The PDK used here is IHP SG13G2 with a modified .lib file: the timing, capacitance and power values were changed, while the .lef, .gds and wire RC files are unchanged. All results below are for the modified .lib, and differ from what the original PDK gives.

File: config.mk
export PLATFORM = ihp-sg13g2
export DESIGN_NAME = time_counter_12h
export DESIGN_NICKNAME = d
export VERILOG_FILES = /design/src/rtl/time_counter_12h.sv
export SDC_FILE = /design/constraint.sdc
export NUM_CORES = 1
export LEC_CHECK = 0
export BUFFER_PORTS_ARGS = -buffer_cell sg13g2_buf_1
export CAP_MARGIN = 0
export CORE_MARGIN = 24
export CORE_UTILIZATION = 60
export DETAILED_ROUTE_END_ITERATION = 12
export LIB_FILES = /design/modified/sg13g2_stdcell_typ_1p20V_25C.lib
export PLACE_DENSITY = 0.83
export SYNTH_ARGS = -nofsm -noshare
export SYNTH_HDL_FRONTEND = slang
export SYNTH_SLANG_ARGS = --single-unit
File: constraint.sdc
create_clock -name clk -period 3.7 [get_ports clk]
set_input_delay 0.74 -clock clk [delete_from_list [all_inputs] [get_ports clk]]
set_output_delay 0.74 -clock clk [all_outputs]
set_load 0.02 [all_outputs]
File: src/rtl/time_counter_12h.sv
// Timekeeping core for a 12-hour clock: divides clk down to a 1 s tick and
// keeps HH:MM:SS plus an AM/PM flag as packed BCD digits. Two edge-detected
// buttons advance minutes and hours. Every output comes straight from a register.
module time_counter_12h #(
  parameter int TICK_DIV = 10000000
) (
  input  logic       clk,
  input  logic       reset,
  input  logic       en,
  input  logic       set_min,
  input  logic       set_hr,
  output logic [3:0] sec_ones,
  output logic [2:0] sec_tens,
  output logic [3:0] min_ones,
  output logic [2:0] min_tens,
  output logic [3:0] hr_ones,
  output logic [0:0] hr_tens,
  output logic       pm,
  output logic       sec_tick
);

  localparam int             PW        = $clog2(TICK_DIV);
  localparam logic [PW-1:0]  PRESC_MAX = PW'(TICK_DIV - 1);

  logic [PW-1:0] presc_q, presc_d;
  logic          set_min_prev_q, set_hr_prev_q;
  // Cleared by reset and set after the first clock: a button that is still
  // held when reset releases must not look like a fresh press.
  logic          arm_q;

  logic [3:0] sec_ones_q, sec_ones_d;
  logic [2:0] sec_tens_q, sec_tens_d;
  logic [3:0] min_ones_q, min_ones_d;
  logic [2:0] min_tens_q, min_tens_d;
  logic [3:0] hr_ones_q, hr_ones_d;
  logic [0:0] hr_tens_q, hr_tens_d;
  logic       pm_q, pm_d;
  logic       sec_tick_q, sec_tick_d;

  logic       min_evt, hr_evt, set_evt, tick;
  logic       sec_at_max, min_at_max;
  logic [3:0] sec_adv_ones, min_adv_ones, hr_adv_ones;
  logic [2:0] sec_adv_tens, min_adv_tens;
  logic [0:0] hr_adv_tens;
  logic       pm_adv;

  // Per-field "value + 1" candidates, shared by the tick chain and the buttons.
  always_comb begin
    sec_at_max   = (sec_tens_q == 3'd5) && (sec_ones_q == 4'd9);
    min_at_max   = (min_tens_q == 3'd5) && (min_ones_q == 4'd9);

    sec_adv_ones = sec_ones_q + 4'd1;
    sec_adv_tens = sec_tens_q;
    if (sec_ones_q == 4'd9) begin
      sec_adv_ones = 4'd0;
      sec_adv_tens = sec_at_max ? 3'd0 : sec_tens_q + 3'd1;
    end

    min_adv_ones = min_ones_q + 4'd1;
    min_adv_tens = min_tens_q;
    if (min_ones_q == 4'd9) begin
      min_adv_ones = 4'd0;
      min_adv_tens = min_at_max ? 3'd0 : min_tens_q + 3'd1;
    end

    // Hours run 12, 01 .. 11, 12; only the step into 12 flips AM/PM.
    hr_adv_tens = hr_tens_q;
    hr_adv_ones = hr_ones_q + 4'd1;
    pm_adv      = pm_q;
    if (hr_tens_q == 1'b1 && hr_ones_q == 4'd2) begin
      hr_adv_tens = 1'b0;
      hr_adv_ones = 4'd1;
    end else if (hr_tens_q == 1'b1 && hr_ones_q == 4'd1) begin
      hr_adv_ones = 4'd2;
      pm_adv      = ~pm_q;
    end else if (hr_ones_q == 4'd9) begin
      hr_adv_tens = 1'b1;
      hr_adv_ones = 4'd0;
    end
  end

  // Button edges, prescaler and next time; a button press pre-empts the tick.
  always_comb begin
    min_evt = set_min & ~set_min_prev_q & arm_q;
    hr_evt  = set_hr & ~set_hr_prev_q & arm_q;
    set_evt = min_evt | hr_evt;

    tick    = 1'b0;
    presc_d = presc_q;
    if (set_evt) begin
      presc_d = '0;
    end else if (en) begin
      if (presc_q == PRESC_MAX) begin
        presc_d = '0;
        tick    = 1'b1;
      end else begin
        presc_d = presc_q + 1'b1;
      end
    end

    sec_ones_d = sec_ones_q;
    sec_tens_d = sec_tens_q;
    min_ones_d = min_ones_q;
    min_tens_d = min_tens_q;
    hr_ones_d  = hr_ones_q;
    hr_tens_d  = hr_tens_q;
    pm_d       = pm_q;
    sec_tick_d = tick;

    if (tick) begin
      sec_ones_d = sec_adv_ones;
      sec_tens_d = sec_adv_tens;
      if (sec_at_max) begin
        min_ones_d = min_adv_ones;
        min_tens_d = min_adv_tens;
        if (min_at_max) begin
          hr_ones_d = hr_adv_ones;
          hr_tens_d = hr_adv_tens;
          pm_d      = pm_adv;
        end
      end
    end

    // Minute set wraps 59 -> 00 without touching hours.
    if (min_evt) begin
      min_ones_d = min_adv_ones;
      min_tens_d = min_adv_tens;
      sec_ones_d = 4'd0;
      sec_tens_d = 3'd0;
    end

    if (hr_evt) begin
      hr_ones_d = hr_adv_ones;
      hr_tens_d = hr_adv_tens;
      pm_d      = pm_adv;
    end
  end

  // State registers; reset lands on 12:00:00 AM.
  always_ff @(posedge clk or posedge reset) begin
    if (reset) begin
      presc_q        <= '0;
      set_min_prev_q <= 1'b0;
      set_hr_prev_q  <= 1'b0;
      arm_q          <= 1'b0;
      sec_ones_q     <= 4'd0;
      sec_tens_q     <= 3'd0;
      min_ones_q     <= 4'd0;
      min_tens_q     <= 3'd0;
      hr_ones_q      <= 4'd2;
      hr_tens_q      <= 1'b1;
      pm_q           <= 1'b0;
      sec_tick_q     <= 1'b0;
    end else begin
      presc_q        <= presc_d;
      set_min_prev_q <= set_min;
      set_hr_prev_q  <= set_hr;
      arm_q          <= 1'b1;
      sec_ones_q     <= sec_ones_d;
      sec_tens_q     <= sec_tens_d;
      min_ones_q     <= min_ones_d;
      min_tens_q     <= min_tens_d;
      hr_ones_q      <= hr_ones_d;
      hr_tens_q      <= hr_tens_d;
      pm_q           <= pm_d;
      sec_tick_q     <= sec_tick_d;
    end
  end

  assign sec_ones = sec_ones_q;
  assign sec_tens = sec_tens_q;
  assign min_ones = min_ones_q;
  assign min_tens = min_tens_q;
  assign hr_ones  = hr_ones_q;
  assign hr_tens  = hr_tens_q;
  assign pm       = pm_q;
  assign sec_tick = sec_tick_q;

endmodule

File: ihp-sg13g2_excerpts/config.mk
# Excerpt of ihp-sg13g2/config.mk
# The design's config.mk overrides what is set with ?=.
export DONT_USE_CELLS += \
sg13g2_lgcp_1 \
sg13g2_sighold \
sg13g2_slgcp_1 \
sg13g2_dfrbp_2
export CORE_MARGIN ?= 17.5
export PLACE_DENSITY ?= 0.65
export MIN_ROUTING_LAYER    ?= Metal2
export MAX_ROUTING_LAYER    ?= Metal5
File: ihp-sg13g2_excerpts/tech.lef
# Excerpt of ihp-sg13g2/lef/sg13g2_tech.lef
LAYER Metal1
  TYPE ROUTING ;
  DIRECTION HORIZONTAL ;
  PITCH 0.42 ;
  WIDTH 0.16 ;
END Metal1
LAYER Metal2
  TYPE ROUTING ;
  DIRECTION VERTICAL ;
  PITCH 0.48 ;
  WIDTH 0.20 ;
END Metal2
LAYER Metal3
  TYPE ROUTING ;
  DIRECTION HORIZONTAL ;
  PITCH 0.42 ;
  WIDTH 0.20 ;
END Metal3
LAYER Metal4
  TYPE ROUTING ;
  DIRECTION VERTICAL ;
  PITCH 0.48 ;
  WIDTH 0.20 ;
END Metal4
LAYER Metal5
  TYPE ROUTING ;
  DIRECTION HORIZONTAL ;
  PITCH 0.42 ;
  WIDTH 0.20 ;
END Metal5
# Excerpt of ihp-sg13g2/lef/sg13g2_stdcell.lef
SITE CoreSite
  CLASS CORE ;
  SIZE 0.48 BY 3.78 ;
END CoreSite
File: ihp-sg13g2_excerpts/setRC.tcl
# Excerpt of ihp-sg13g2/setRC.tcl
# Resistance in kohm and capacitance in pF, per um of wire. Final timing uses extracted values instead.
set_layer_rc -layer Metal2 -resistance 2.53519E-03 -capacitance 1.69121E-04
set_layer_rc -layer Metal3 -resistance 1.54329E-03 -capacitance 1.82832E-04
set_layer_rc -layer Metal4 -resistance 6.31424E-04 -capacitance 1.66454E-04
set_layer_rc -layer Metal5 -resistance 6.84051E-04 -capacitance 8.57431E-05
set_wire_rc -signal -resistance 2.07259E-03 -capacitance 1.73072E-04
set_wire_rc -clock -resistance 2.48603E-03 -capacitance 1.44812E-04
File: ihp-sg13g2_excerpts/modified/cells.lib
/* modified .lib (not the original values) */
/* Excerpt of the modified library that the flow read. It holds, for a selection of cell families,
   the type with the most instances after synthesis of the first run. Some cells of the worst setup
   path after synthesis of the first run are included. Some of that path's arcs have their delay
   table, with only the index points near the path's slews and loads. Where several tables fit an
   arc's edges, the slowest sets its delay; tables that set no delay on this path are left out. The
   other tables are samples, cut to their first index points. Everything else is left out. */
/* /design/modified/sg13g2_stdcell_typ_1p20V_25C.lib (modified) */
library (sg13g2_stdcell_typ_1p20V_25C) {
  delay_model : table_lookup;
  capacitive_load_unit (1,pf);
  leakage_power_unit : "1pW";
  time_unit : "1ns";
  voltage_unit : "1V";
  nom_voltage : 1.2;
  power_lut_template (POWER_7x7ds1) {
    variable_1 : input_transition_time;
    variable_2 : total_output_net_capacitance;
  }
  lu_table_template (TIMING_DELAY_7x7ds1) {
    variable_1 : input_net_transition;
    variable_2 : total_output_net_capacitance;
  }
  power_lut_template (passive_POWER_7x1ds1) {
    variable_1 : input_transition_time;
  }
  cell (sg13g2_a21oi_1) {
    area : 9.072;
    cell_leakage_power : 82.4234;
    pin (Y) {
      direction : "output";
      function : "!((A1*A2)+B1)";
      timing () {
        related_pin : "A1";
        timing_sense : negative_unate;
        timing_type : combinational;
        cell_rise (TIMING_DELAY_7x7ds1) {
          index_1 ("0.0186, 0.0966, 0.174");
          index_2 ("0.001, 0.0234");
          values ( \
            "0.0501939, 0.191212", \
            "0.0777331, 0.225943", \
            "0.0928082, 0.255144" \
          );
        }
      }
    }
    pin (A1) {
      direction : "input";
      capacitance : 0.00319476;
      rise_capacitance : 0.00316508;
      fall_capacitance : 0.00322444;
    }
    pin (A2) {
      direction : "input";
      capacitance : 0.00323246;
      rise_capacitance : 0.00328157;
      fall_capacitance : 0.00318335;
    }
    pin (B1) {
      direction : "input";
      capacitance : 0.00305099;
      rise_capacitance : 0.00312573;
      fall_capacitance : 0.00297626;
    }
  }
  cell (sg13g2_and3_1) {
    area : 12.7008;
    cell_leakage_power : 156.928;
    pin (X) {
      direction : "output";
      function : "(A*B*C)";
      timing () {
        related_pin : "A";
        timing_sense : positive_unate;
        timing_type : combinational;
        cell_rise (TIMING_DELAY_7x7ds1) {
          index_1 ("0.0186, 0.0966");
          index_2 ("0.001, 0.0234, 0.039");
          values ( \
            "0.0836074, 0.153922, 0.194808", \
            "0.113181, 0.183971, 0.225124" \
          );
        }
      }
    }
    pin (A) {
      direction : "input";
      capacitance : 0.00245965;
      rise_capacitance : 0.00245274;
      fall_capacitance : 0.00246655;
    }
    pin (B) {
      direction : "input";
      capacitance : 0.00243898;
      rise_capacitance : 0.00247983;
      fall_capacitance : 0.00239812;
    }
    pin (C) {
      direction : "input";
      capacitance : 0.00244681;
      rise_capacitance : 0.00249931;
      fall_capacitance : 0.0023943;
    }
  }
  cell (sg13g2_buf_1) {
    area : 7.2576;
    cell_leakage_power : 97.079;
    pin (X) {
      direction : "output";
      function : "A";
      timing () {
        related_pin : "A";
        timing_sense : positive_unate;
        timing_type : combinational;
        cell_rise (TIMING_DELAY_7x7ds1) {
          index_1 ("0.0186, 0.0966");
          index_2 ("0.001, 0.0234");
          values ( \
            "0.0462218, 0.107243", \
            "0.0771661, 0.138782" \
          );
        }
      }
    }
    pin (A) {
      direction : "input";
      capacitance : 0.00221812;
      rise_capacitance : 0.00224688;
      fall_capacitance : 0.00218937;
    }
  }
  cell (sg13g2_dfrbpq_1) {
    area : 48.9888;
    cell_leakage_power : 505.411;
    pin (Q) {
      direction : "output";
      function : "IQ";
      timing () {
        related_pin : "CLK";
        timing_sense : non_unate;
        timing_type : rising_edge;
        cell_rise (TIMING_DELAY_7x7ds1) {
          index_1 ("0.0186, 0.0966");
          index_2 ("0.001, 0.0234");
          values ( \
            "0.156312, 0.221556", \
            "0.193883, 0.259702" \
          );
        }
      }
    }
    pin (CLK) {
      direction : "input";
      capacitance : 0.00282507;
      rise_capacitance : 0.00302874;
      fall_capacitance : 0.00258746;
      internal_power () {
        rise_power (passive_POWER_7x1ds1) {
          index_1 ("0.0186, 0.0966");
          values ( \
            "0.0122619, 0.0118332" \
          );
        }
      }
    }
    pin (D) {
      direction : "input";
      capacitance : 0.00144801;
      rise_capacitance : 0.00143772;
      fall_capacitance : 0.00145831;
    }
    pin (RESET_B) {
      direction : "input";
      capacitance : 0.00518839;
      rise_capacitance : 0.00519852;
      fall_capacitance : 0.00517995;
    }
    ff (IQ,IQN) {
      clear : "RESET_B'";
      clocked_on : "CLK";
      next_state : "D";
    }
  }
  cell (sg13g2_inv_1) {
    area : 5.4432;
    cell_leakage_power : 73.7137;
    pin (Y) {
      direction : "output";
      function : "!(A)";
      timing () {
        related_pin : "A";
        timing_sense : negative_unate;
        timing_type : combinational;
        cell_rise (TIMING_DELAY_7x7ds1) {
          index_1 ("0.0186, 0.0966");
          index_2 ("0.001, 0.0234, 0.039");
          values ( \
            "0.0289962, 0.119705, 0.180673", \
            "0.0561651, 0.179604, 0.243002" \
          );
        }
      }
    }
    pin (A) {
      direction : "input";
      capacitance : 0.00237998;
      rise_capacitance : 0.00242294;
      fall_capacitance : 0.00233704;
    }
  }
  cell (sg13g2_mux2_1) {
    area : 18.144;
    cell_leakage_power : 192.144;
    pin (X) {
      direction : "output";
      function : "(!S*A0)+(S*A1)";
      timing () {
        related_pin : "S";
        timing_sense : negative_unate;
        timing_type : combinational;
        when : "(A0 * !A1)";
        cell_rise (TIMING_DELAY_7x7ds1) {
          index_1 ("0.174, 0.3294, 0.6408");
          index_2 ("0.001, 0.0234, 0.039");
          values ( \
            "0.223836, 0.315339, 0.372915", \
            "0.262638, 0.354225, 0.411882", \
            "0.316293, 0.408194, 0.46586" \
          );
        }
      }
    }
    pin (A0) {
      direction : "input";
      capacitance : 0.00286397;
      rise_capacitance : 0.0029077;
      fall_capacitance : 0.00282022;
    }
    pin (A1) {
      direction : "input";
      capacitance : 0.00297115;
      rise_capacitance : 0.00301471;
      fall_capacitance : 0.00292759;
    }
    pin (S) {
      direction : "input";
      capacitance : 0.00520182;
      rise_capacitance : 0.00524949;
      fall_capacitance : 0.00515415;
    }
  }
  cell (sg13g2_nand2_1) {
    area : 7.2576;
    cell_leakage_power : 51.9972;
    pin (Y) {
      direction : "output";
      function : "!(A*B)";
    }
    pin (A) {
      direction : "input";
      capacitance : 0.00274163;
      rise_capacitance : 0.00278126;
      fall_capacitance : 0.00270201;
    }
    pin (B) {
      direction : "input";
      capacitance : 0.00282921;
      rise_capacitance : 0.00294123;
      fall_capacitance : 0.00271719;
    }
  }
  cell (sg13g2_nand4_1) {
    area : 10.8864;
    pin (Y) {
      direction : "output";
      function : "!(A*B*C*D)";
      timing () {
        related_pin : "C";
        timing_sense : negative_unate;
        timing_type : combinational;
        cell_fall (TIMING_DELAY_7x7ds1) {
          index_1 ("0.174, 0.3294, 0.6408");
          index_2 ("0.001, 0.0234");
          values ( \
            "0.205014, 0.522994", \
            "0.249226, 0.601185", \
            "0.308689, 0.734483" \
          );
        }
      }
    }
    pin (A) {
      direction : "input";
      capacitance : 0.00272748;
      rise_capacitance : 0.00275735;
      fall_capacitance : 0.0026976;
    }
    pin (B) {
      direction : "input";
      capacitance : 0.00285982;
      rise_capacitance : 0.00295163;
      fall_capacitance : 0.00276801;
    }
    pin (C) {
      direction : "input";
      capacitance : 0.00287762;
      rise_capacitance : 0.0029815;
      fall_capacitance : 0.00277373;
    }
    pin (D) {
      direction : "input";
      capacitance : 0.00284937;
      rise_capacitance : 0.00296521;
      fall_capacitance : 0.00273355;
    }
  }
  cell (sg13g2_nor2_1) {
    area : 7.2576;
    cell_leakage_power : 51.4126;
    pin (Y) {
      direction : "output";
      function : "!(A+B)";
      internal_power () {
        related_pin : "B";
        rise_power (POWER_7x7ds1) {
          index_1 ("0.0186, 0.0966");
          index_2 ("0.001, 0.0234, 0.039");
          values ( \
            "0.00212556, 0.00252312, 0.00252551", \
            "0.00204618, 0.0022821, 0.0023159" \
          );
        }
      }
    }
    pin (A) {
      direction : "input";
      capacitance : 0.00237173;
      rise_capacitance : 0.0023495;
      fall_capacitance : 0.00239396;
    }
    pin (B) {
      direction : "input";
      capacitance : 0.00227687;
      rise_capacitance : 0.00233436;
      fall_capacitance : 0.00221937;
    }
  }
  cell (sg13g2_nor2b_1) {
    area : 9.072;
    pin (Y) {
      direction : "output";
      function : "!(A+!B_N)";
      timing () {
        related_pin : "B_N";
        timing_sense : positive_unate;
        timing_type : combinational;
        cell_fall (TIMING_DELAY_7x7ds1) {
          index_1 ("0.0186, 0.0966, 0.174");
          index_2 ("0.001, 0.0234");
          values ( \
            "0.0948752, 0.1818", \
            "0.148641, 0.237467", \
            "0.182017, 0.272422" \
          );
        }
      }
    }
    pin (A) {
      direction : "input";
      capacitance : 0.00228031;
      rise_capacitance : 0.00233796;
      fall_capacitance : 0.00222267;
    }
    pin (B_N) {
      direction : "input";
      capacitance : 0.00176743;
      rise_capacitance : 0.00179098;
      fall_capacitance : 0.00174388;
    }
  }
  cell (sg13g2_o21ai_1) {
    area : 9.072;
    cell_leakage_power : 86.1152;
    pin (Y) {
      direction : "output";
      function : "!((A1+A2)*B1)";
      timing () {
        related_pin : "A2";
        timing_sense : negative_unate;
        timing_type : combinational;
        cell_rise (TIMING_DELAY_7x7ds1) {
          index_1 ("0.0966, 0.174");
          index_2 ("0.001, 0.0234");
          values ( \
            "0.105477, 0.30239", \
            "0.13025, 0.344154" \
          );
        }
      }
    }
    pin (A1) {
      direction : "input";
      capacitance : 0.00333783;
      rise_capacitance : 0.00342954;
      fall_capacitance : 0.00324613;
    }
    pin (A2) {
      direction : "input";
      capacitance : 0.00330719;
      rise_capacitance : 0.00349226;
      fall_capacitance : 0.00312212;
    }
    pin (B1) {
      direction : "input";
      capacitance : 0.00317753;
      rise_capacitance : 0.00326662;
      fall_capacitance : 0.00308844;
    }
  }
  cell (sg13g2_or4_1) {
    area : 14.5152;
    cell_leakage_power : 129.073;
    pin (X) {
      direction : "output";
      function : "(A+B+C+D)";
      timing () {
        related_pin : "A";
        timing_sense : positive_unate;
        timing_type : combinational;
        cell_rise (TIMING_DELAY_7x7ds1) {
          index_1 ("0.0186, 0.0966, 0.174");
          index_2 ("0.001, 0.0234, 0.039");
          values ( \
            "0.070252, 0.142679, 0.188631", \
            "0.115055, 0.187323, 0.233291", \
            "0.146015, 0.219567, 0.265367" \
          );
        }
      }
    }
    pin (A) {
      direction : "input";
      capacitance : 0.0020444;
      rise_capacitance : 0.00205481;
      fall_capacitance : 0.002034;
    }
    pin (B) {
      direction : "input";
      capacitance : 0.00197275;
      rise_capacitance : 0.00200048;
      fall_capacitance : 0.00194503;
    }
    pin (C) {
      direction : "input";
      capacitance : 0.00194687;
      rise_capacitance : 0.00198714;
      fall_capacitance : 0.0019066;
    }
    pin (D) {
      direction : "input";
      capacitance : 0.00188201;
      rise_capacitance : 0.00196439;
      fall_capacitance : 0.00179963;
    }
  }
  cell (sg13g2_tiehi) {
    area : 7.2576;
    cell_leakage_power : 34.8397;
    pin (L_HI) {
      direction : "output";
      function : "1";
    }
  }
  cell (sg13g2_xnor2_1) {
    area : 14.5152;
    cell_leakage_power : 142.18;
    pin (Y) {
      direction : "output";
      function : "!(A^B)";
      timing () {
        related_pin : "A";
        timing_sense : non_unate;
        timing_type : combinational;
        cell_rise (TIMING_DELAY_7x7ds1) {
          index_1 ("0.0186, 0.0966");
          index_2 ("0.001, 0.0234, 0.039");
          values ( \
            "0.0495005, 0.169638, 0.251476", \
            "0.0745634, 0.198911, 0.28108" \
          );
        }
      }
      internal_power () {
        related_pin : "B";
        rise_power (POWER_7x7ds1) {
          index_1 ("0.0186, 0.0966");
          index_2 ("0.001, 0.0234");
          values ( \
            "0.00644327, 0.0064165", \
            "0.00617015, 0.00629785" \
          );
        }
      }
    }
    pin (A) {
      direction : "input";
      capacitance : 0.00573423;
      rise_capacitance : 0.00576808;
      fall_capacitance : 0.00570037;
    }
    pin (B) {
      direction : "input";
      capacitance : 0.00519008;
      rise_capacitance : 0.0052118;
      fall_capacitance : 0.00516835;
    }
  }
}
Results with the modified .lib:
**Cells and area after synthesis of the first run, for the excerpt's cell types**

Instances and area:

| cell | number | area (µm²) |
|---|---|---|
| dfrbpq_1 | 48 | 2351.5 |
| nor2_1 | 39 | 283.0 |
| nand2_1 | 25 | 181.4 |
| nand4_1 | 15 | 163.3 |
| inv_1 | 15 | 81.6 |
| xnor2_1 | 13 | 188.7 |
| o21ai_1 | 13 | 117.9 |
| a21oi_1 | 9 | 81.6 |
| nor2b_1 | 6 | 54.4 |
| and3_1 | 5 | 63.5 |
| buf_1 | 5 | 36.3 |
| mux2_1 | 4 | 72.6 |
| or4_1 | 3 | 43.5 |
| tiehi | 1 | 7.3 |
| types not in the excerpt (15) | 73 | 841.7 |
| all cells | 274 | 4568.5 |

**Worst setup path after synthesis of the first run, arc by arc**

No wires, ideal clock.

- Kind: input -> register
- Arrival at the input port: 0.7400 ns

Arcs:

| cell | arc | edge in and out | input slew (ns) | load (pF) | cell delay (ns) | output arrival (ns) |
|---|---|---|---|---|---|---|
| nor2b_1 | B_N to Y | fall to fall | 0.0000 | 0.0091 | 0.1133 | 0.8533 |
| o21ai_1 | A1 to Y | fall to rise | 0.0666 | 0.0152 | 0.2220 | 1.0754 |
| nand4_1 | C to Y | rise to fall | 0.2218 | 0.0031 | 0.2497 | 1.3251 |
| o21ai_1 | A2 to Y | fall to rise | 0.1512 | 0.0225 | 0.3231 | 1.6482 |
| nand3_1 | C to Y | rise to fall | 0.3135 | 0.0103 | 0.3198 | 1.9680 |
| mux2_1 | S to X | fall to rise | 0.2220 | 0.0014 | 0.2376 | 2.2056 |

- Arrival time: 2.2056 ns
- Required time: 3.5774 ns
- Path slack: 1.3718 ns

Results with the modified .lib:
==> results.md, run 1 <==
Outcome:
- The run finished with clean final reports.

Worst setup path:
- For the worst flop-to-flop path, the logic depth is 6.
- The reg-to-reg setup timing slack is 1.18 ns.
- The critical path required time is 3.79 ns.
- Walking the worst path, the cells encountered are nand2b_1, nor4_1, nand4_1, o21ai_1, nand3_1, mux2_1.
- In this design, the stage delay of the slowest critical-path cell is 0.55 ns.
- In this run the critical register-to-register path is launched from presc_q[16].
- The worst setup path is launched from a flop.
- The signal arrival time at the worst endpoint is 2.61 ns.
- The slowest stage of the critical path belongs to the cell o21ai_1.
- The endpoint of the lowest-slack register-to-register path is min_tens[1].
- The worst setup path is captured at a flop.
- Along the worst path, the maximum fanout reaches 7.
- The critical path is of the flop to flop type.

Finish:
- The post-synthesis to final-layout area growth is 8.102%.
- 0 antenna diodes ended up in the layout.
- After the flow finishes, the layout carries non-filler instances totaling 316.
- The post-route netlist has 4.430% of its cells at a drive strength greater than 1.
- Measured on the finished design, the core utilization comes to 68.36%.
- The total number of nets in the final design is 323.
- The cell area after layout is 0.004939 mm^2.

Floorplan:
- The number of rows in the core area is 22.
- The region available for standard cell placement spans 0.007225 mm^2.
- The initial utilization of the core area, before any placement, comes to 63.23%.
- The overall die area is 0.01830 mm^2.
- For this floorplan the total number of well-tap instances is 0.
- The die boundary width is 135.3 um.
- The y dimension of the die is 135.3 um.
- The I/O pin count is 26.

Synthesis:
- The synthesized design devotes to its leading area cell type 51.47% of total area.
- The post-synthesis instance area is 0.004569 mm^2.
- Synthesis handed over a netlist of 274 instances.
- For this run, the register share of the synthesized area comes to 51.47%.
- The synthesized netlist net count is 279.
- Counting flops and latches in the post-synthesis netlist gives 48.
- The most frequently used flop master after synthesis is dfrbpq_1.
- The most common cell in the netlist is dfrbpq_1.
- In the post-synthesis netlist, the biggest area contributors are dfrbpq_1 51%, nor2_1 6.2%, xnor2_1 4.1%, xor2_1 4.1%, nand2_1 4.0%.
- The warning count from the yosys run is 1.
- In this run the mean area of a mapped cell was 16.67 um^2.
- The distinct cell type count of the synthesized netlist is 29.
- By count the netlist is led by 48 x dfrbpq_1, 39 x nor2_1, 25 x nand2_1.
- The biggest area consumer among synthesized cells is dfrbpq_1.

Min path:
- The worst hold endpoint is pm.
- In this run the worst hold path is classified as flop to flop.
- The worst hold path cell count is 1.
- The origin of the worst min-delay path is pm.

STA:
- Final hold analysis gives a worst-case slack of 0.2759 ns.
- The transition time at the pin with the least slew margin is 0.5127 ns.
- Dividing the final minimum period by the clock period gives 68.02%.
- Static timing analysis puts the maximum clock frequency at 0.3973 GHz.
- The final-layout setup total negative slack is 0 ns.
- The smallest clock period supported by the final layout is computed as 2.517 ns.
- The total setup violations reported at the end of the flow is 0.
- Measured against its own limit, the worst slew margin works out to 79.55%.
- The number of hold-slack violations in the final timing report is 0.
- The max-fanout violation count was 0.
- The clock arrives with 0.006987 ns of skew.
- The final worst-path setup slack is 1.183 ns.
- Setup repair after global routing left no endpoint under its margin.
- The final number of max-transition violations came to 0.

Route:
- The routed layout has 1968 vias.
- The count of unresolved DRC violations after routing is 0.
- For this block, the routed nets add up to 7217 um of wire.
- The routed design uses 125 um of Metal4 wire.
- The length of the first detailed-routing pass in iterations is 4.
- The detail route stage leaves a number of antenna-violating nets equal to 0.
- After the first detailed-routing iteration, the DRC count stood at 157.
- The post-route Metal2 wirelength is 4179 um.
- The routed design uses 2912 um of Metal3 wire.
- The via density per instance is 6.228.
- Dividing the detail-routed wire length by the instance count gives 22.84 um.

Pwr:
- In this run the power density over the cells is 272.8 mW/mm^2.
- The peak supply drop is 2590 uV.
- The leakage power is 112.0 nW.
- Summing internal, switching and leakage power gives 1.348 mW.

Placement:
- The post-placement cell area is 0.004808 mm^2.
- Including well taps, the total number of placed cells is 307.
- The sum of net half-perimeters after detailed placement is 5640 um.
- The worst-case setup slack after placement is 1.017 ns.
- The final weighted congestion in routability-driven placement is 0.4497.
- In this run the tool buffered the top-level ports with 25 buffer cells.

Clocking:
- Hold repair after CTS inserted 0 buffers.
- Gates resized during post-CTS repair numbered 0.
- The clock tree from TritonCTS is built.
- Buffers inserted during clock tree synthesis total 9.
- No sink is reached through more buffers than the 2 on the longest clock path.
- Clock tree synthesis selected as its root buffer the cell buf_4.
- For this design, the sink count on the clock tree is 48.
- Post-CTS timing repair inserted 0 buffers for setup.
- The maximum level of the CTS H-tree is 3.
- The later-pin clock latency in the skew report is 0.22 ns.
- The clock transition at the register clock pins on the worst setup and hold paths after CTS is 0.04 ns.

Global route:
- Global routing used 5.637% of the available tracks.
- Entering global routing, the biggest net connects 9 pins.
- The via count of the first global-routing pass is 1973.
- Global routing finished with a remaining overflow of 0.
- The global-route wire length before repair is 11550 um.
- The initial antenna violation count is 0.

Job:
- Across the run, the number of max-cap violations was 0.
registers in the layout (all words and copies together), names as in the netlist, 3 cells and up:
register	flops
min_tens	3
sec_ones	4
presc_q	24
hr_ones	4
min_ones	4
sec_tens	3
layer usage:
| metal | vias to the layer above | track usage (%) | part of all wire [%] |
|---|---|---|---|
| Metal1 | 1063 | - | - |
| Metal2 | 877 | 15.38 | 58 |
| Metal3 | 28 | 8.038 | 40 |
| Metal4 | 0 | 0 | 1.7 |
| Metal5 | - | 0 | 0 |
report_power, final:
group | total (mW) | switching [mW] | internal, mW
clock network | 0.214 | 0.107 | 0.107
registers | 0.936 | 0.0505 | 0.885
logic | 0.197 | 0.110 | 0.0869
worst max-delay path by stage:
stage | slack, ns | from | end | depth (start not counted)
2_1_floorplan | 1.37 | set_min | min_tens[2] | 6
3_3_place_gp | 1.11 | set_min | min_tens[2] | 7
3_5_place_dp | 1.02 | set_min | min_tens[1] | 7
4_1_cts | 1.21 | presc_q[16] | min_tens[1] | 6
5_1_grt | 0.93 | presc_q[16] | min_tens[1] | 6
6_report | 1.18 | presc_q[16] | min_tens[1] | 6
area by class of cell:
type / count / area, um^2
Clock buffer: 9 / 130.6
Fill cell: 349 / 2286
Inverter: 15 / 81.65
Multi-Input combinational cell: 205 / 2092
Sequential cell: 48 / 2351
Tie cell: 1 / 7.258
Timing Repair Buffer: 38 / 275.8
logic make-up after synthesis:
family                    after synthesis  share of synthesized area, %
DFF                                    48                         51.47
xor gates and xnor gates               26                         8.261
buffers and inverters                  20                         2.581
other                                   1                        0.1589
and+or+nand+nor                       145                         29.47
muxes                                   4                         1.589
AOI/OAI and AO/OA                      30                         6.470
layout by cell type (no fill, tap or decap):
cell,count
a21oi_1,9
dfrbpq_1,48
xnor2_1,13
nor4_2,4
and3_1,5
nand3_1,13
nor4_1,4
buf_4,9
nand2_1,25
and4_1,2
nor3_1,5
or3_1,3
a22oi_1,4
a21o_1,3
xor2_1,13
or4_1,3
tiehi,1
nand4_1,15
buf_1,38
nand3b_1,1
or2_2,1
and2_1,4
nor2_1,39
nand2b_1,12
o21ai_1,13
mux2_1,4
or2_1,3
inv_1,15
nor2b_1,6
a221oi_1,1
worst max-delay path, delay by kind of cell (launching register included):
kind	cells	cell delay (ns)
flops	1	0.22
simple gates	4	1.36
mux	1	0.26
compound gates	1	0.55
(Power assumes the default switching activity.)
==> run 2: changes to the inputs <==
- CORE_UTILIZATION: 60 -> 53
- PLACE_DENSITY: 0.83 -> 0.78
- clock period: 3.7 -> 2.3 ns (I/O delays scaled with it)
Results with the modified .lib:
==> run 2 against run 1 <==
Sequential share of layout area shrank 0.71 points. Core utilization down 6.1 points. Setup slack worse by 0.90 ns. Via count up 0.86%. Fmax is 25% higher. Highest routed layer unchanged. Die area grew 8.4%. Critical path depth stayed put. Global-route usage fell by 0.27 points.
==> results.md, run 2 (synthesis results as in run 1) <==
STA:
- The highest clock rate is 0.4954 GHz (+25%).
- The total setup violations reported at the end of the flow is 0 (unchanged).
- The max-fanout violation count is 0 (unchanged).
- Setup repair after global routing left no endpoint under its margin.
- The final number of max-transition violations is 0 (unchanged).
- The final-layout setup total negative slack came to 0 ns (unchanged).
- The final worst-path setup slack is 0.2815 ns (-0.9016 ns).
- The worst slew margin relative to its limit is 86.38% (+6.8 points).
- The worst-case clock skew is 0.006880 ns (-0.0001070 ns).
- The clock period minus final worst setup slack is 2.018 ns (-0.4984 ns).
- The transition time at the pin with the least slew margin came to 0.3416 ns (-0.1711 ns).
- The share of the cycle needed by the critical path after routing is 87.76% (+20 points).
- The number of hold-slack violations in the final timing report is 0 (unchanged).

Floorplan:
- The die boundary width is 140.8 um (+4.1%).
- The overall die area is 0.01984 mm^2 (+8.4%).
- The effective utilization at floorplan is 56.72% (-6.5 points).
- The number of tap instances is 0 (unchanged).
- The I/O pin count is 26 (unchanged).
- The number of rows in the core area is 23 (+4.5%).
- The standard cell core area is 0.008054 mm^2 (+11%).
- The y dimension of the die is 140.8 um (+4.1%).

Worst setup path:
- The worst setup path is launched from a flop.
- The reg-to-reg setup timing slack is 0.28 ns (-0.90 ns).
- The beginning of the worst register-to-register path is sec_ones[2].
- The critical path goes through nand2b_1, nor4_2, nand4_1, o21ai_1, nand4_1, xnor2_1.
- The signal arrival time at the worst endpoint was 2.11 ns (-0.50 ns).
- Following the worst setup path forward leads to its endpoint at pm.
- The worst setup path is captured at a flop.
- The kind of critical path is flop to flop.
- The critical path required time is 2.39 ns (-1.40 ns).
- The critical path's largest stage delay was 0.37 ns (-0.18 ns).
- The cell seen most often among critical-path stages is nand4_1.
- The worst reg-to-reg path cell count is 6 (unchanged).
- In this run the critical register-to-register path is captured at pm.
- Tracing the worst setup path back leads to its startpoint at sec_ones[2].
- For this design, the slowest cell found on the critical path is nor4_2.
- The biggest fanout along the worst timing path came to 6 (-1).

Global route:
- The combined global-route utilization of all metal layers came to 5.372% (-0.27 points).
- The maximum number of pins on one net before global-route repair is 9 (unchanged).
- The initial antenna violation count was 0 (unchanged).
- The global-route wire length before repair is 12250 um (+6.1%).
- The via count of the first global-routing pass is 2022 (+2.5%).
- The total congestion overflow after global routing is 0 (unchanged).

Finish:
- The area used by multi-input combinational logic is 0.002092 mm^2 (unchanged).
- The layout filler cell count came to 416 (+19%).
- The flip-flop count of the largest register, all copies and words added is 24 (unchanged).
- The register containing the most flip-flops in the final layout is presc_q.
- The top cell types in the final layout, fill and taps aside, are 48 x dfrbpq_1, 47 x buf_1, 39 x nor2_1.
- The total number of nets in the final design is 333 (+3.1%).
- The cell area after layout is 0.005013 mm^2 (+1.5%).
- The library cell used most frequently in the layout, excluding fill and tap cells, is dfrbpq_1.
- The fraction of final layout cells with drive strength greater than 1 is 4.601% (+0.17 points).
- The total inserted antenna cells was 0 (unchanged).
- The flip-flop and latch area is 0.002351 mm^2 (unchanged).
- The area growth from synthesis to layout is 9.730%.

Route:
- The number of DRC violations after detailed-routing iteration 0 is 109 (-31%).
- The length of the first detailed-routing pass in iterations is 4 (unchanged).
- The routed length per instance is 22.47 um (-1.6%).
- The routed length on Metal4 was 155 um (+24%).
- The number of nets still failing antenna checks after routing is 0 (unchanged).
- The count of unresolved DRC violations after routing is 0 (unchanged).
- The sum of Metal3 wire segment lengths after detailed routing is 3147 um (+8.1%).
- The via density per instance came to 6.089 (-2.2%).
- The total via count after detailed routing is 1985 (+0.86%).
- The uppermost layer routed is Metal4.
- The detailed-route wire length is 7325 um (+1.5%).
- The post-route Metal2 wirelength was 4022 um (-3.8%).

Placement:
- The sum of net half-perimeters after detailed placement is 5777 um (+2.4%).
- The post-placement cell area is 0.004873 mm^2 (+1.4%).
- The number of input and output port buffers inserted is 25 (unchanged).
- The worst-case setup slack after placement is 0.1861 ns (-0.8313 ns).
- The final weighted congestion in routability-driven placement is 0.5034 (+12%).

Clocking:
- The CTS sink count is 48 (unchanged).
- The number of buffers created by CTS came to 9 (unchanged).
- TritonCTS built the clock tree.
- The maximum buffer depth of the clock tree is 2 (unchanged).
- The maximum level of the CTS H-tree is 3 (unchanged).
- The post-cts sizing count is 0 (unchanged).
- The clock transition at the register clock pins on the worst setup and hold paths after CTS is 0.04 ns (about the same).
- The later-pin clock latency in the skew report is 0.21 ns (about the same).
- The number of buffers added to fix hold violations after cts is 0 (unchanged).
- In this run the clock root is driven by a buf_4.

Pwr:
- The power per cell area is 433.4 mW/mm^2 (+59%).
- The peak supply drop is 2762 uV (+6.6%).
- The leakage power came to 140.1 nW (+25%).

Outcome:
- The run finished with clean final reports.

Job:
- The number of max-cap violations was 0 (unchanged).

Min path:
- The worst min-delay path class is flop to flop.
==> run 2: cell count changes in the layout (fill, tap and decap cells not counted), sizes merged <==
cell / before / now
buf: 47 / 57
==> run 2: where the power goes <==
| part | total (mW) | internal, mW | switching [mW] |
|---|---|---|---|
| clock | 0.343 | 0.173 | 0.170 |
| combinational | 0.323 | 0.142 | 0.181 |
| sequential | 1.51 | 1.42 | 0.0824 |
| total | 2.17 | 1.74 | 0.434 |
==> run 2: layer usage <==
layer	GRT usage (%)	vias up
Metal2	13.60	868
Metal3	8.468	31
Metal5	0	-
Metal4	0	0
Metal1	-	1086
==> run 2: area by class of cell <==
type                            count  area share (%)
Sequential cell                    48           46.91
Multi-Input combinational cell    205           41.73
Timing Repair Buffer               48           6.985
Clock buffer                        9           2.606
Inverter                           15           1.629
Tie cell                            1          0.1448
==> run 2: worst min path at each step <==
stage,start,to,slack [ns],depth (start not counted)
after floorplan,presc_q[11],presc_q[11],0.31,2
after global placement,pm,pm,0.26,1
after detailed placement,pm,pm,0.27,1
after CTS,pm,pm,0.28,1
after global routing,pm,pm,0.30,1
final,pm,pm,0.27,1
==> run 2: repair_timing <==
action	in CTS	in global routing
setup endpoints to repair	0	2
setup buffers	0	1
endpoints found under the hold margin	0	0
==> run 2: through the flow <==
stage	total power [mW]	utilization [%]	hold slack, ns	std cells
floorplan	1.726	-	0.3107	274
global placement	1.834	60.51	0.2633	316
detailed placement	1.848	60.51	0.2664	316
CTS	2.186	62.13	0.2786	325
global route	2.258	62.24	0.2960	326
finish	2.173	62.24	0.2741	326
==> run 2: worst max-delay path, delay by kind of cell (launching register included) <==
family / cells / cell delay, ns
and+or+nand+nor: 4 / 1.22
AOI/OAI and AO/OA: 1 / 0.33
DFF: 1 / 0.23
xor gates and xnor gates: 1 / 0.12
==> run 3: changes to the inputs <==
- ABC_AREA: default -> 1
- CELL_PAD_IN_SITES_DETAIL_PLACEMENT: default -> 1
- CELL_PAD_IN_SITES_GLOBAL_PLACEMENT: default -> 1
- CORE_UTILIZATION: 53 -> 42
- PLACE_DENSITY: 0.78 -> default
- PLACE_DENSITY_LB_ADDON: default -> 0.1
Results with the modified .lib:
==> run 3 against run 2 <==
Core utilization shrank 14 points. Clock skew increased by 0.0027 ns. Register-to-register slack better by 0.02 ns. Fmax rose by 0.78%. Global-route usage shrank 0.21 points.
==> results.md, run 3 <==
Outcome:
- The run finished with clean final reports.

Clocking:
- The maximum buffer depth of the clock tree came to 2 (unchanged).
- The CTS sink count is 48 (unchanged).
- The root buffer cell chosen for the clock tree is buf_4.
- The post-cts sizing count was 0 (unchanged).
- The clock transition at the register clock pins on the worst setup and hold paths after CTS is 0.04 ns (about the same).
- The later-pin clock latency in the skew report came to 0.22 ns (about the same).
- The clock tree from TritonCTS is built.
- The post-CTS setup-driven buffer insertion count is 0 (unchanged).
- The number of buffers added to fix hold violations after cts is 0 (unchanged).
- The number of buffers created by CTS is 9 (unchanged).
- The maximum level of the CTS H-tree is 3 (unchanged).

Pwr:
- The peak supply drop came to 4820 uV (+75%).
- The power per cell area is 434.4 mW/mm^2 (+0.22%).
- The leakage power came to 202.1 nW (+44%).

Route:
- The count of unresolved DRC violations after routing is 0 (unchanged).
- The routed length per instance is 24.15 um (+7.5%).
- The length of the first detailed-routing pass in iterations is 4 (unchanged).
- The via density per instance is 5.986 (-1.7%).
- The number of DRC violations after detailed-routing iteration 0 came to 92 (-16%).
- The number of nets still failing antenna checks after routing was 0 (unchanged).
- The detailed-route wire length is 8356 um (+14%).
- The total via count after detailed routing is 2071 (+4.3%).

STA:
- The highest clock rate is 0.4993 GHz (+0.78%).
- The total setup violations reported at the end of the flow is 0 (unchanged).
- The final worst-path setup slack is 0.2972 ns (+0.01571 ns).
- The transition time at the pin with the least slew margin is 0.4251 ns (+0.08356 ns).
- The number of hold-slack violations in the final timing report is 0 (unchanged).
- The share of the cycle needed by the critical path after routing is 87.08% (-0.68 points).
- The worst-case clock skew came to 0.009546 ns (+0.002667 ns).
- Setup repair after global routing left no endpoint under its margin.
- The max-fanout violation count was 0 (unchanged).
- The worst slew margin relative to its limit is 83.04% (-3.3 points).
- The final number of max-transition violations is 0 (unchanged).
- The final-layout setup total negative slack is 0 ns (unchanged).
- The clock period minus final worst setup slack is 2.003 ns (-0.01571 ns).

Global route:
- The global-route wire length before repair is 13870 um (+13%).
- The combined global-route utilization of all metal layers is 5.163% (-0.21 points).
- The total congestion overflow after global routing came to 0 (unchanged).
- The via count of the first global-routing pass was 2172 (+7.4%).
- The initial antenna violation count is 0 (unchanged).
- The maximum number of pins on one net before global-route repair came to 9 (unchanged).

Synthesis:
- The post-synthesis instance total is 300 (+9.5%).
- The average size of a mapped cell was 15.10 um^2 (-9.5%).
- The flop and latch count out of synthesis is 48 (unchanged).
- The distinct cell type count of the synthesized netlist was 31 (+6.9%).
- The synthesized netlist net count is 305 (+9.3%).
- The most frequently used flop master after synthesis is dfrbpq_1.
- The warning count from the yosys run is 1 (unchanged).
- By count the netlist is led by 57 x inv_1, 48 x dfrbpq_1, 38 x nor2_1.
- The sequential share of the synthesized area came to 51.93% (+0.46 points).
- The post-synthesis instance area came to 0.004529 mm^2 (-0.87%).
- The area fraction of the dominant cell type after synthesis was 51.93% (+0.46 points).
- By area the synthesized netlist is led by dfrbpq_1 52%, inv_1 6.9%, nor2_1 6.1%, a21oi_1 4.6%, nor3_1 3.4%.
- The biggest area consumer among synthesized cells is dfrbpq_1.
- The most common cell in the netlist is inv_1.

Worst setup path:
- The kind of critical path is flop to flop.
- The worst setup path is launched from a flop.
- Among the stages of the critical path, the cell type that occurs most often is nor2_2.
- The critical path required time was 2.39 ns (about the same).
- The signal arrival time at the worst endpoint is 2.09 ns (-0.02 ns).
- Traced cell by cell, the critical path runs through nand2_1, nor4_1, and4_1, nand2_2, inv_4, nor2_2, nor2_2, nand3_1, xnor2_1, nor2b_2.
- The critical path's largest stage delay was 0.29 ns (-0.08 ns).
- The category of the worst setup path capture point is a flop.
- The worst reg-to-reg path cell count was 10 (+4).
- The biggest fanout along the worst timing path was 5 (-1).
- The worst-path cell with the longest stage delay is nor4_1.

Finish:
- The total inserted antenna cells was 0 (unchanged).
- The total number of nets in the final design came to 353 (+6.0%).
- The cell area after layout came to 0.004926 mm^2 (-1.7%).
- The post-route non-filler standard cell count was 346 (+6.1%).
- The most frequent standard cell in the layout excluding fill and tap cells is inv_1.
- The flip-flop count of the largest register, all copies and words added is 24 (unchanged).
- The post-synthesis to final-layout area growth is 8.774%.
- The share of the core filled with cells in the final layout is 48.34% (-14 points).
- In the layout the commonest cells are 57 x inv_1, 48 x dfrbpq_1, 41 x buf_1.
- The register containing the most flip-flops in the final layout is presc_q.
- The fraction of final layout cells with drive strength greater than 1 is 6.647% (+2.0 points).

Placement:
- The worst-case setup slack after placement came to 0.1406 ns (-0.04552 ns).
- The number of input and output port buffers inserted is 25 (unchanged).
- The post-placement cell area came to 0.004795 mm^2 (-1.6%).
- The final weighted congestion in routability-driven placement is 0.5019 (-0.30%).
- The number of placed instances with taps included is 337 (+6.6%).
- The sum of net half-perimeters after detailed placement was 6495 um (+12%).

Floorplan:
- The number of tap instances is 0 (unchanged).
- The standard cell core area is 0.01019 mm^2 (+27%).
- The effective utilization at floorplan is 44.44% (-12 points).
- The overall die area is 0.02306 mm^2 (+16%).
- The I/O pin count is 26 (unchanged).
- The die boundary width came to 151.8 um (+7.8%).
- The number of rows in the core area was 26 (+13%).
- The y dimension of the die is 151.8 um (+7.8%).

Min path:
- The path class of the tightest hold or removal check is flop to flop.
- The worst hold path cell count is 1 (unchanged).

Job:
- The number of max-cap violations is 0 (unchanged).
-- run 3: path summary, 6_finish.rpt --
kind                       slack, ns        endpoint   startpoint
min                             0.27              pm           pm
max                             0.30     sec_tens[2]  presc_q[20]
min in group asynchronous       0.63      presc_q[5]        reset
min reg2reg                     0.27              pm           pm
max in group asynchronous       1.23  set_min_prev_q        reset
max reg2reg                     0.30     sec_tens[2]  presc_q[20]
-- run 3: power breakdown --
group          internal [mW]  switching (mW)
Clock                  0.173           0.188
Sequential              1.41          0.0730
Combinational          0.110           0.181
Total                   1.70           0.442
-- run 3: layout make-up --
type	instances	area (um^2)
tie	1	7.258
fill	747	5264
timing repair buffer	41	297.6
clock buffer	9	130.6
sequential	48	2351
multi-input combinational	186	1796
inverter	61	342.9
-- run 3: layer usage --
metal,GRT usage (%),wire [um]
Metal5,0,0
Metal4,0,55
Metal3,8.665,3888
Metal2,12.38,4412
-- run 3: per-stage QoR --
stage,total power [mW],hold slack (ns)
finish,2.140,0.2719
CTS,2.163,0.2780
global placement,1.789,0.2629
global route,2.239,0.2942
detailed placement,1.803,0.2618
floorplan,1.681,0.2921
-- run 3: kinds of logic after synthesis --
group | synth area share (%)
simple gates | 25.28
buf+inv | 8.254
compound gates | 10.53
flops | 51.93
xor+xnor | 3.846
other cells | 0.1603
-- run 3: critical path: cells and delay by family (launching register included) --
family / cells / cell delay, ns
XOR/XNOR: 1 / 0.13
flip-flops: 1 / 0.23
buffers and inverters: 1 / 0.08
AND/OR/NAND/NOR: 8 / 1.43
